<file path="config.mk">
export PLATFORM = asap7
export DESIGN_NAME = dmem_arbiter
export DESIGN_NICKNAME = d
export VERILOG_FILES = /design/src/rtl/dmem_arbiter.sv
export SDC_FILE = /design/constraint.sdc
export NUM_CORES = 1
export LEC_CHECK = 0
export BUFFER_PORTS_ARGS = -buffer_cell BUFx4_ASAP7_75t_R
export CAP_MARGIN = 20
export CORE_MARGIN = 2
export CORE_UTILIZATION = 43
export CORNER = BC
export CTS_CLUSTER_SIZE = 14
export DETAILED_ROUTE_END_ITERATION = 6
export PLACE_DENSITY = 0.86
export SLEW_MARGIN = 5
export SYNTH_ARGS = -nofsm -noshare
export SYNTH_HDL_FRONTEND = slang
export SYNTH_SLANG_ARGS = --single-unit
</file>
<file path="constraint.sdc">
# times in ps, capacitances in fF
create_clock -name i_clk -period 190 [get_ports i_clk]
set_input_delay 19 -clock i_clk [delete_from_list [all_inputs] [get_ports i_clk]]
set_output_delay 19 -clock i_clk [all_outputs]
set_load 5 [all_outputs]
</file>
<file path="src/rtl/dmem_arbiter.sv">
// dmem_arbiter: shares one single-cycle data-memory port between the CPU
// load/store path and the UART memory-access port. Round-robin arbitration,
// one access per cycle, latched request fields so the memory side stays
// stable even if a requester changes its inputs after being granted.

module dmem_arbiter #(
    parameter int AW = 32,
    parameter int DW = 32
) (
    input  logic          i_clk,
    input  logic          i_reset,

    // CPU load/store port
    input  logic          i_cpu_req,
    input  logic          i_cpu_we,
    input  logic [AW-1:0] i_cpu_addr,
    input  logic [DW-1:0] i_cpu_wdata,
    output logic [DW-1:0] o_cpu_rdata,
    output logic          o_cpu_ack,
    output logic          o_cpu_stall,

    // UART memory-access port
    input  logic          i_uart_req,
    input  logic          i_uart_we,
    input  logic [AW-1:0] i_uart_addr,
    input  logic [DW-1:0] i_uart_wdata,
    output logic [DW-1:0] o_uart_rdata,
    output logic          o_uart_ack,

    // Shared memory port (memory read data is combinational)
    output logic          o_mem_we,
    output logic [AW-1:0] o_mem_addr,
    output logic [DW-1:0] o_mem_wdata,
    input  logic [DW-1:0] i_mem_rdata
);

    // Requester indices into the per-port vectors below.
    localparam int NREQ     = 2;
    localparam int REQ_CPU  = 0;
    localparam int REQ_UART = 1;

    typedef enum logic [1:0] {
        ST_IDLE     = 2'd0,
        ST_ACC_CPU  = 2'd1,
        ST_ACC_UART = 2'd2
    } state_t;

    state_t          r_state;
    state_t          w_state_next;

    // Last requester served: 0 = CPU, 1 = UART. Resets to UART so the CPU
    // wins the first tie after reset.
    logic            r_last;

    // Access fields captured at the grant edge; the memory side is driven
    // only from these.
    logic            r_we;
    logic [AW-1:0]   r_addr;
    logic [DW-1:0]   r_wdata;

    // Per-requester views of the two ports.
    logic [NREQ-1:0] w_req;
    logic [NREQ-1:0] w_we_in;
    logic [AW-1:0]   w_addr_in  [NREQ];
    logic [DW-1:0]   w_wdata_in [NREQ];
    logic [NREQ-1:0] w_acking;
    logic [NREQ-1:0] w_cand;
    logic [NREQ-1:0] w_grant;
    logic            w_any_grant;
    logic            w_win_uart;
    logic            w_in_access;

    assign w_req[REQ_CPU]         = i_cpu_req;
    assign w_req[REQ_UART]        = i_uart_req;
    assign w_we_in[REQ_CPU]       = i_cpu_we;
    assign w_we_in[REQ_UART]      = i_uart_we;
    assign w_addr_in[REQ_CPU]     = i_cpu_addr;
    assign w_addr_in[REQ_UART]    = i_uart_addr;
    assign w_wdata_in[REQ_CPU]    = i_cpu_wdata;
    assign w_wdata_in[REQ_UART]   = i_uart_wdata;

    // A requester is being acknowledged exactly while its ACC state is active.
    assign w_acking[REQ_CPU]      = (r_state == ST_ACC_CPU);
    assign w_acking[REQ_UART]     = (r_state == ST_ACC_UART);
    assign w_in_access            = |w_acking;

    // A requester whose ack is high this cycle is excluded from the edge that
    // ends the cycle; if it still holds req, that counts as a fresh request
    // competing at the following edge. This is what makes continuous
    // contention alternate without idle cycles.
    genvar gi;
    generate
        for (gi = 0; gi < NREQ; gi++) begin : g_cand
            assign w_cand[gi] = w_req[gi] & ~w_acking[gi];
        end
    endgenerate

    // Round-robin: a lone candidate always wins; on a tie the requester that
    // was not served last wins. A tie can only occur from IDLE, since in an
    // ACC state one of the two is always excluded.
    assign w_grant[REQ_CPU]  = w_cand[REQ_CPU]  & (~w_cand[REQ_UART] |  r_last);
    assign w_grant[REQ_UART] = w_cand[REQ_UART] & (~w_cand[REQ_CPU]  | ~r_last);
    assign w_any_grant       = |w_grant;
    assign w_win_uart        = w_grant[REQ_UART];

    // State register: reset aborts any access in flight immediately.
    always_ff @(posedge i_clk or posedge i_reset) begin
        if (i_reset) begin
            r_state <= ST_IDLE;
        end else begin
            r_state <= w_state_next;
        end
    end

    // Next-state logic: the winner (if any) gets the next cycle; otherwise idle.
    always_comb begin
        w_state_next = ST_IDLE;
        if (w_grant[REQ_CPU]) begin
            w_state_next = ST_ACC_CPU;
        end else if (w_grant[REQ_UART]) begin
            w_state_next = ST_ACC_UART;
        end
    end

    // Capture the winner's access fields and remember who was served.
    always_ff @(posedge i_clk or posedge i_reset) begin
        if (i_reset) begin
            r_last  <= 1'b1;
            r_we    <= 1'b0;
            r_addr  <= '0;
            r_wdata <= '0;
        end else if (w_any_grant) begin
            r_last  <= w_win_uart;
            r_we    <= w_we_in[w_win_uart];
            r_addr  <= w_addr_in[w_win_uart];
            r_wdata <= w_wdata_in[w_win_uart];
        end
    end

    // Output logic: memory side from latched fields, acks from state, read
    // data passed straight through while the matching ack is high. Address
    // and write data keep their last latched values when idle; only the
    // write enable is gated by the access state.
    always_comb begin
        o_cpu_ack    = w_acking[REQ_CPU];
        o_uart_ack   = w_acking[REQ_UART];
        o_cpu_stall  = i_cpu_req & ~w_acking[REQ_CPU];
        o_mem_we     = w_in_access & r_we;
        o_mem_addr   = r_addr;
        o_mem_wdata  = r_wdata;
        o_cpu_rdata  = w_acking[REQ_CPU]  ? i_mem_rdata : '0;
        o_uart_rdata = w_acking[REQ_UART] ? i_mem_rdata : '0;
    end

endmodule

</file>
==> flow_metrics.tcl, run 1 <==
set metrics [dict create \
    drive_above_1_share 0.663 \
    die_h_um 16.8 \
    num-fill-cells 734 \
    cts_tree "built" \
    ys_seq_elements 68 \
    wl_per_cell_um 2.99 \
    grt_pass1_wl_um 4120 \
    start_util 0.448 \
    cts_made_buffers 9 \
    grt_pass1_vias 6920 \
    place_congestion 0.622 \
    grt_overflow_total 0 \
    ys_warn_count 1 \
    final.setup.worst_slack_ps -18.5 \
    final-seq-area_um2 25.8 \
    crit_arrival_ps 190 \
    row_count 46 \
    hp-class "input port to flop" \
    core_area_um2 158 \
    setup_violations 132 \
    drtPass1Iterations 4 \
    vias 7791 \
    drt-initial-drc-count 337 \
    clk_latency_ps 47 \
    fmaxAchievable_mhz 4800 \
    dp_hpwl_um 2070 \
    routed_via_density 7.76 \
    stdcell_area_um2 116 \
    diodes 0 \
    status "finished, violations left" \
    worst_slew_pin_slew_ps 86.2 \
    yosysSeqAreaShare 0.364 \
    cts_root_buf "BUFx4" \
    cp.required_ps 171 \
    netlist_area_um2 70.9 \
    io_buffers 297 \
    fin_worst_skew_ps 2.37 \
    grtUsageTotal 0.116 \
    post-synth-top-area-cell "DFFASRHQNx1" \
    min_from "i_cpu_addr[25]" \
    critPathLaunch "r_state[1]" \
    fin_util 0.732 \
    crit_path_end_kind "primary output" \
    die-area_um2 284 \
    path_cells "BUFx3 -> INVx5 -> BUFx3 -> OA21x2 -> BUFx6f -> BUFx6f" \
    crit_fanout 5 \
    fin_crit_ps 209 \
    fin_tns_setup_ps -1433 \
    violations "negative setup slack" \
    max_slew_margin 0.731 \
    syn_avg_cell_area_um2 0.136 \
    powerDensity_nw_per_um2 37300 \
    period_share 1.10 \
    ir_worst_vdd_uv 8860 \
    synth_top_area_share 0.364 \
    rsz0062_at_grt "yes" \
    die_w_um 16.8 \
    synth.area.top_cells "DFFASRHQNx1, OA211x2, OA33x2" \
    nets 1073 \
    hold_slack_ps 5.58 \
    htree_levels 3 \
    grt_max_degree 55 \
    slew_viol_final 0 \
    multiInputGateArea_um2 34.6 \
    p_leak_nw 70.9 \
    critPathKind "flop to primary output" \
    area_growth_pct 63.6 \
    synth.distinct_cells 23 \
    clock_path_buffers 2 \
    hold_viol 0 \
    startpoint_type "flop" \
    synth_cells 523 \
    postPlaceCellArea_um2 105 \
    drv_cap 0 \
    ant_nets 0 \
    cp_slowest_cell "DFFASRHQNx1" \
    pin_count 298 \
    slowest_delay_ps 48 \
    wl_um 3000 \
    drc 0 \
    cts.sinks 68 \
    path_clk_slew_ps 18 \
    r2r_start "r_state[1]" \
]
[per-stage QoR]
stage | setup WS [ps] | total power, mW | instances
final | -18.5 | 4.32 | 1004
after detailed placement | 10.9 | 3.55 | 944
after CTS | -14.6 | 4.16 | 984
after global placement | 10.9 | 3.54 | 944
after floorplan | 9.50 | 2.73 | 590
after global routing | -24.4 | 4.43 | 1004
[cells by family after synthesis]
family,count (synthesis),synth area share
other,1,0.000617
adder cells (fa/ha/maj),1,0.00185
flip-flops,68,0.364
AND/OR/NAND/NOR,72,0.0897
buffers and inverters,166,0.151
AO/OA/AOI/OAI,215,0.393
[cell usage after synthesis]
library cell	n
BUFx6f	13
AO21x2	50
BUFx3	5
NOR2x1	1
INVx4	1
AND2x2	4
OA33x2	55
OR3x1	1
OA21x2	4
TIEHIx1	1
AO21x1	5
BUFx4f	5
OAI21x1	2
AOI221x1	10
INVx1	89
BUFx2	51
OA31x2	12
MAJx2	1
NAND2x2	1
INVx2	2
OA211x2	77
AND3x1	65
DFFASRHQNx1	68
[layer usage]
metal,vias to the layer above,wire length (um),track usage
M7,-,2,0.00121
M6,2,1,0
M5,6,209,0.0547
M4,167,694,0.103
M3,980,1260,0.197
M2,3972,838,0.225
M1,2664,-,-
[where the power goes]
| group | internal (mW) | switching, mW | total [mW] |
|---|---|---|---|
| Clock | 0.171 | 0.212 | 0.383 |
| Sequential | 0.857 | 0.0965 | 0.954 |
| Combinational | 1.50 | 1.48 | 2.99 |
| Total | 2.53 | 1.79 | 4.32 |
[critical path, delay by kind of cell (launching register included)]
kind / cells / cell delay, ps
AO/OA/AOI/OAI: 1 / 19
flip-flops: 1 / 48
buffers and inverters: 5 / 72
[layout make-up]
type	instances	area share
Inverter	92	0.0358
Clock buffer	11	0.0106
Multi-Input combinational cell	289	0.298
Tie cell	68	0.0257
Timing Repair Buffer	379	0.381
Tap cell	92	0.0231
Clock inverter	5	0.00365
Sequential cell	68	0.222
[flip-flops by register name (all words and copies together) (netlist names)]
name         count
o_mem_addr      32
o_mem_wdata     32
r_last           1
r_state          2
r_we             1
[what timing repair did]
action,4_1_cts,5_1_grt
pin swaps,5,23
gates cloned,11,12
endpoints found under the setup margin,68,134
hold buffers,3,0
gates resized for setup,126,75
setup buffers,10,8
hold endpoints to repair,15,0
[cell usage in the layout (no fill, tap or decap), drive strengths merged]
master     count
OR3            1
AND3          65
MAJ            1
NOR2           1
OAI21          2
TIEHI         68
AOI221        10
OA211         78
BUF          390
AND2           4
AO21          55
OA31          12
DFFASRHQN     68
OA33          55
OA21           4
INV           97
NAND2          1
[worst paths after layout]
kind | slack [ps] | cells after the start | end
max reg2reg | -15 | 9 | o_mem_wdata[6]
min in group asynchronous | 11 | 4 | o_mem_addr[30]
min reg2reg | 46 | 1 | o_mem_wdata[9]
min | 6 | 4 | o_mem_addr[25]
max in group asynchronous | 121 | 5 | o_mem_wdata[14]
max | -19 | 6 | o_cpu_stall
(Power assumes the default switching activity.)
==> run 2: changes to the inputs <==
--- a/config.mk
+++ b/config.mk
@@ -8,11 +8,12 @@
 export BUFFER_PORTS_ARGS = -buffer_cell BUFx4_ASAP7_75t_R
 export CAP_MARGIN = 20
 export CORE_MARGIN = 2
-export CORE_UTILIZATION = 43
+export CORE_UTILIZATION = 44
 export CORNER = BC
+export CTS_BUF_LIST = BUFx2_ASAP7_75t_R BUFx4_ASAP7_75t_R BUFx8_ASAP7_75t_R
 export CTS_CLUSTER_SIZE = 14
 export DETAILED_ROUTE_END_ITERATION = 6
-export PLACE_DENSITY = 0.86
+export PLACE_DENSITY = 0.88
 export SLEW_MARGIN = 5
 export SYNTH_ARGS = -nofsm -noshare
 export SYNTH_HDL_FRONTEND = slang
==> run 2 against run 1 <==
  * The run still ends with negative setup slack unresolved
  * Clock skew down 0.13 ps
  * Register-to-register slack worse by 3 ps
  * Via count down 0.14%
  * Sequential cell count unchanged
  * Clock power down 8.9%
  * Critical path type is now flop to flop
==> flow_metrics.tcl, run 2 (synthesis gave the netlist of run 1 again) <==
set metrics [dict create \
    final.setup.worst_slack_ps -17.3 \
    stdcell_area_um2 115 \
    grt_overflow_total 0 \
    hold_viol 0 \
    r2r_end "o_mem_addr[1]" \
    hp-class "input port to asynchronous set/reset pin" \
    worst_slew_pin_slew_ps 57.4 \
    wl_um 2940 \
    rsz0062_at_grt "yes" \
    fmaxAchievable_mhz 4820 \
    wl_m3_um 1220 \
    m2_length_um 844 \
    fin_tns_setup_ps -1421 \
    grt_pass1_wl_um 4070 \
    diodes 0 \
    drc 0 \
    dp_hpwl_um 2070 \
    postPlaceCellArea_um2 104 \
    path_clk_slew_ps 15 \
    wl_per_cell_um 2.95 \
    die-area_um2 279 \
    critPathKind "flop to flop" \
    reg2reg_setup_slack_ps -17 \
    violations "negative setup slack" \
    mostFrequentLayoutCells "BUFx4, INVx1, OA211x2, BUFx6f" \
    area_growth_pct 62.0 \
    wl_m4_um 705 \
    crit_fanout 9 \
    r2r_start "r_state[0]" \
    endpoint "o_mem_addr[1]" \
    cts.sinks 68 \
    nets 1068 \
    die_h_um 16.7 \
    die_w_um 16.7 \
    grtUsageTotal 0.116 \
    fin_worst_skew_ps 2.24 \
    crit_arrival_ps 250 \
    final-seq-area_um2 25.8 \
    start_util 0.452 \
    pin_count 298 \
    io_buffers 297 \
    powerDensity_nw_per_um2 37000 \
    max_slew_margin 0.821 \
    status "finished, violations left" \
    place_congestion 0.600 \
    preCtsSetupSlack_ps 1.66 \
    grt_max_degree 53 \
    cts_tree "built" \
    drive_above_1_share 0.661 \
    routed_via_density 7.80 \
    critPathLaunch "r_state[0]" \
    num-fill-cells 684 \
    htree_levels 3 \
    fin_util 0.732 \
    clk_latency_ps 46 \
    vias 7780 \
    clock_path_buffers 2 \
    cts_root_buf "BUFx4" \
    drtPass1Iterations 5 \
    startpoint_type "flop" \
    ir_worst_vdd_uv 8550 \
    multiInputGateArea_um2 34.6 \
    core_area_um2 157 \
    drv_cap 0 \
    period_share 1.09 \
    fin_crit_ps 207 \
    p_leak_nw 69.7 \
    grt_pass1_vias 6770 \
    ant_nets 0 \
    crit_path_end_kind "flop" \
    slew_viol_final 0 \
    cp.required_ps 233 \
    rr_worst_depth 7 \
    row_count 46 \
    final_common_cell "BUFx4" \
    drt-initial-drc-count 279 \
    setup_violations 133 \
    cts_made_buffers 9 \
]
run 2: changes by cell type in the layout (fill, tap and decap cells not counted), sizes merged:
cell,previous run,this run
BUF,390,388
INV,97,94
OA211,78,77
run 2: worst min-delay path by stage:
stage                          end  cells after the start
floorplan           o_mem_addr[10]                      3
global placement        r_state[0]                      2
detailed placement      r_state[0]                      2
CTS                     r_state[0]                      3
global route            r_state[0]                      3
finish                  r_state[0]                      3
run 2: layout make-up:
type,count,share of cell area
timing repair buffer,375,0.377
multi-input combinational,288,0.301
sequential,68,0.224
inverter,92,0.0359
tie,68,0.0259
tap,92,0.0234
clock buffer,13,0.0114
clock inverter,2,0.00114
run 2: what timing repair did:
item | CTS | global route
pin swaps | 2 | 17
setup endpoints to repair | 69 | 134
setup buffers | 11 | 11
endpoints found under the hold margin | 15 | 0
cloned | 7 | 14
resized for setup | 128 | 44
hold buffers | 2 | 0
run 2: stage by stage:
stage          hold slack [ps]  std cells  total power [mW]
2_1_floorplan             38.6        590              2.73
3_3_place_gp              36.1        939              3.52
3_5_place_dp              36.5        939              3.54
4_1_cts                   1.21        973              4.09
5_1_grt                   1.31        998              4.34
6_report                  2.08        998              4.24
run 2: where the power goes:
part / switching, mW / total [mW] / internal [mW]
Clock: 0.188 / 0.349 / 0.161
Combinational: 1.46 / 2.94 / 1.47
Sequential: 0.0976 / 0.956 / 0.858
run 2: per-layer routing:
layer  vias up  global-route usage  share of wire
M7           -             0.00183         0.0017
M3         992               0.197           0.41
M4         163               0.111           0.24
M1        2650                   -              -
M5           8              0.0402          0.057
M6           2            0.000220        0.00034
M2        3965               0.228           0.29
run 2: critical path, stage by stage, from the launching register on:
cell and delay, ps:
DFFASRHQNx1 49, BUFx6f 19, BUFx3 18, OA211x2 35, BUFx6f 20, BUFx6f 14
OA33x2 26, AO21x2 18
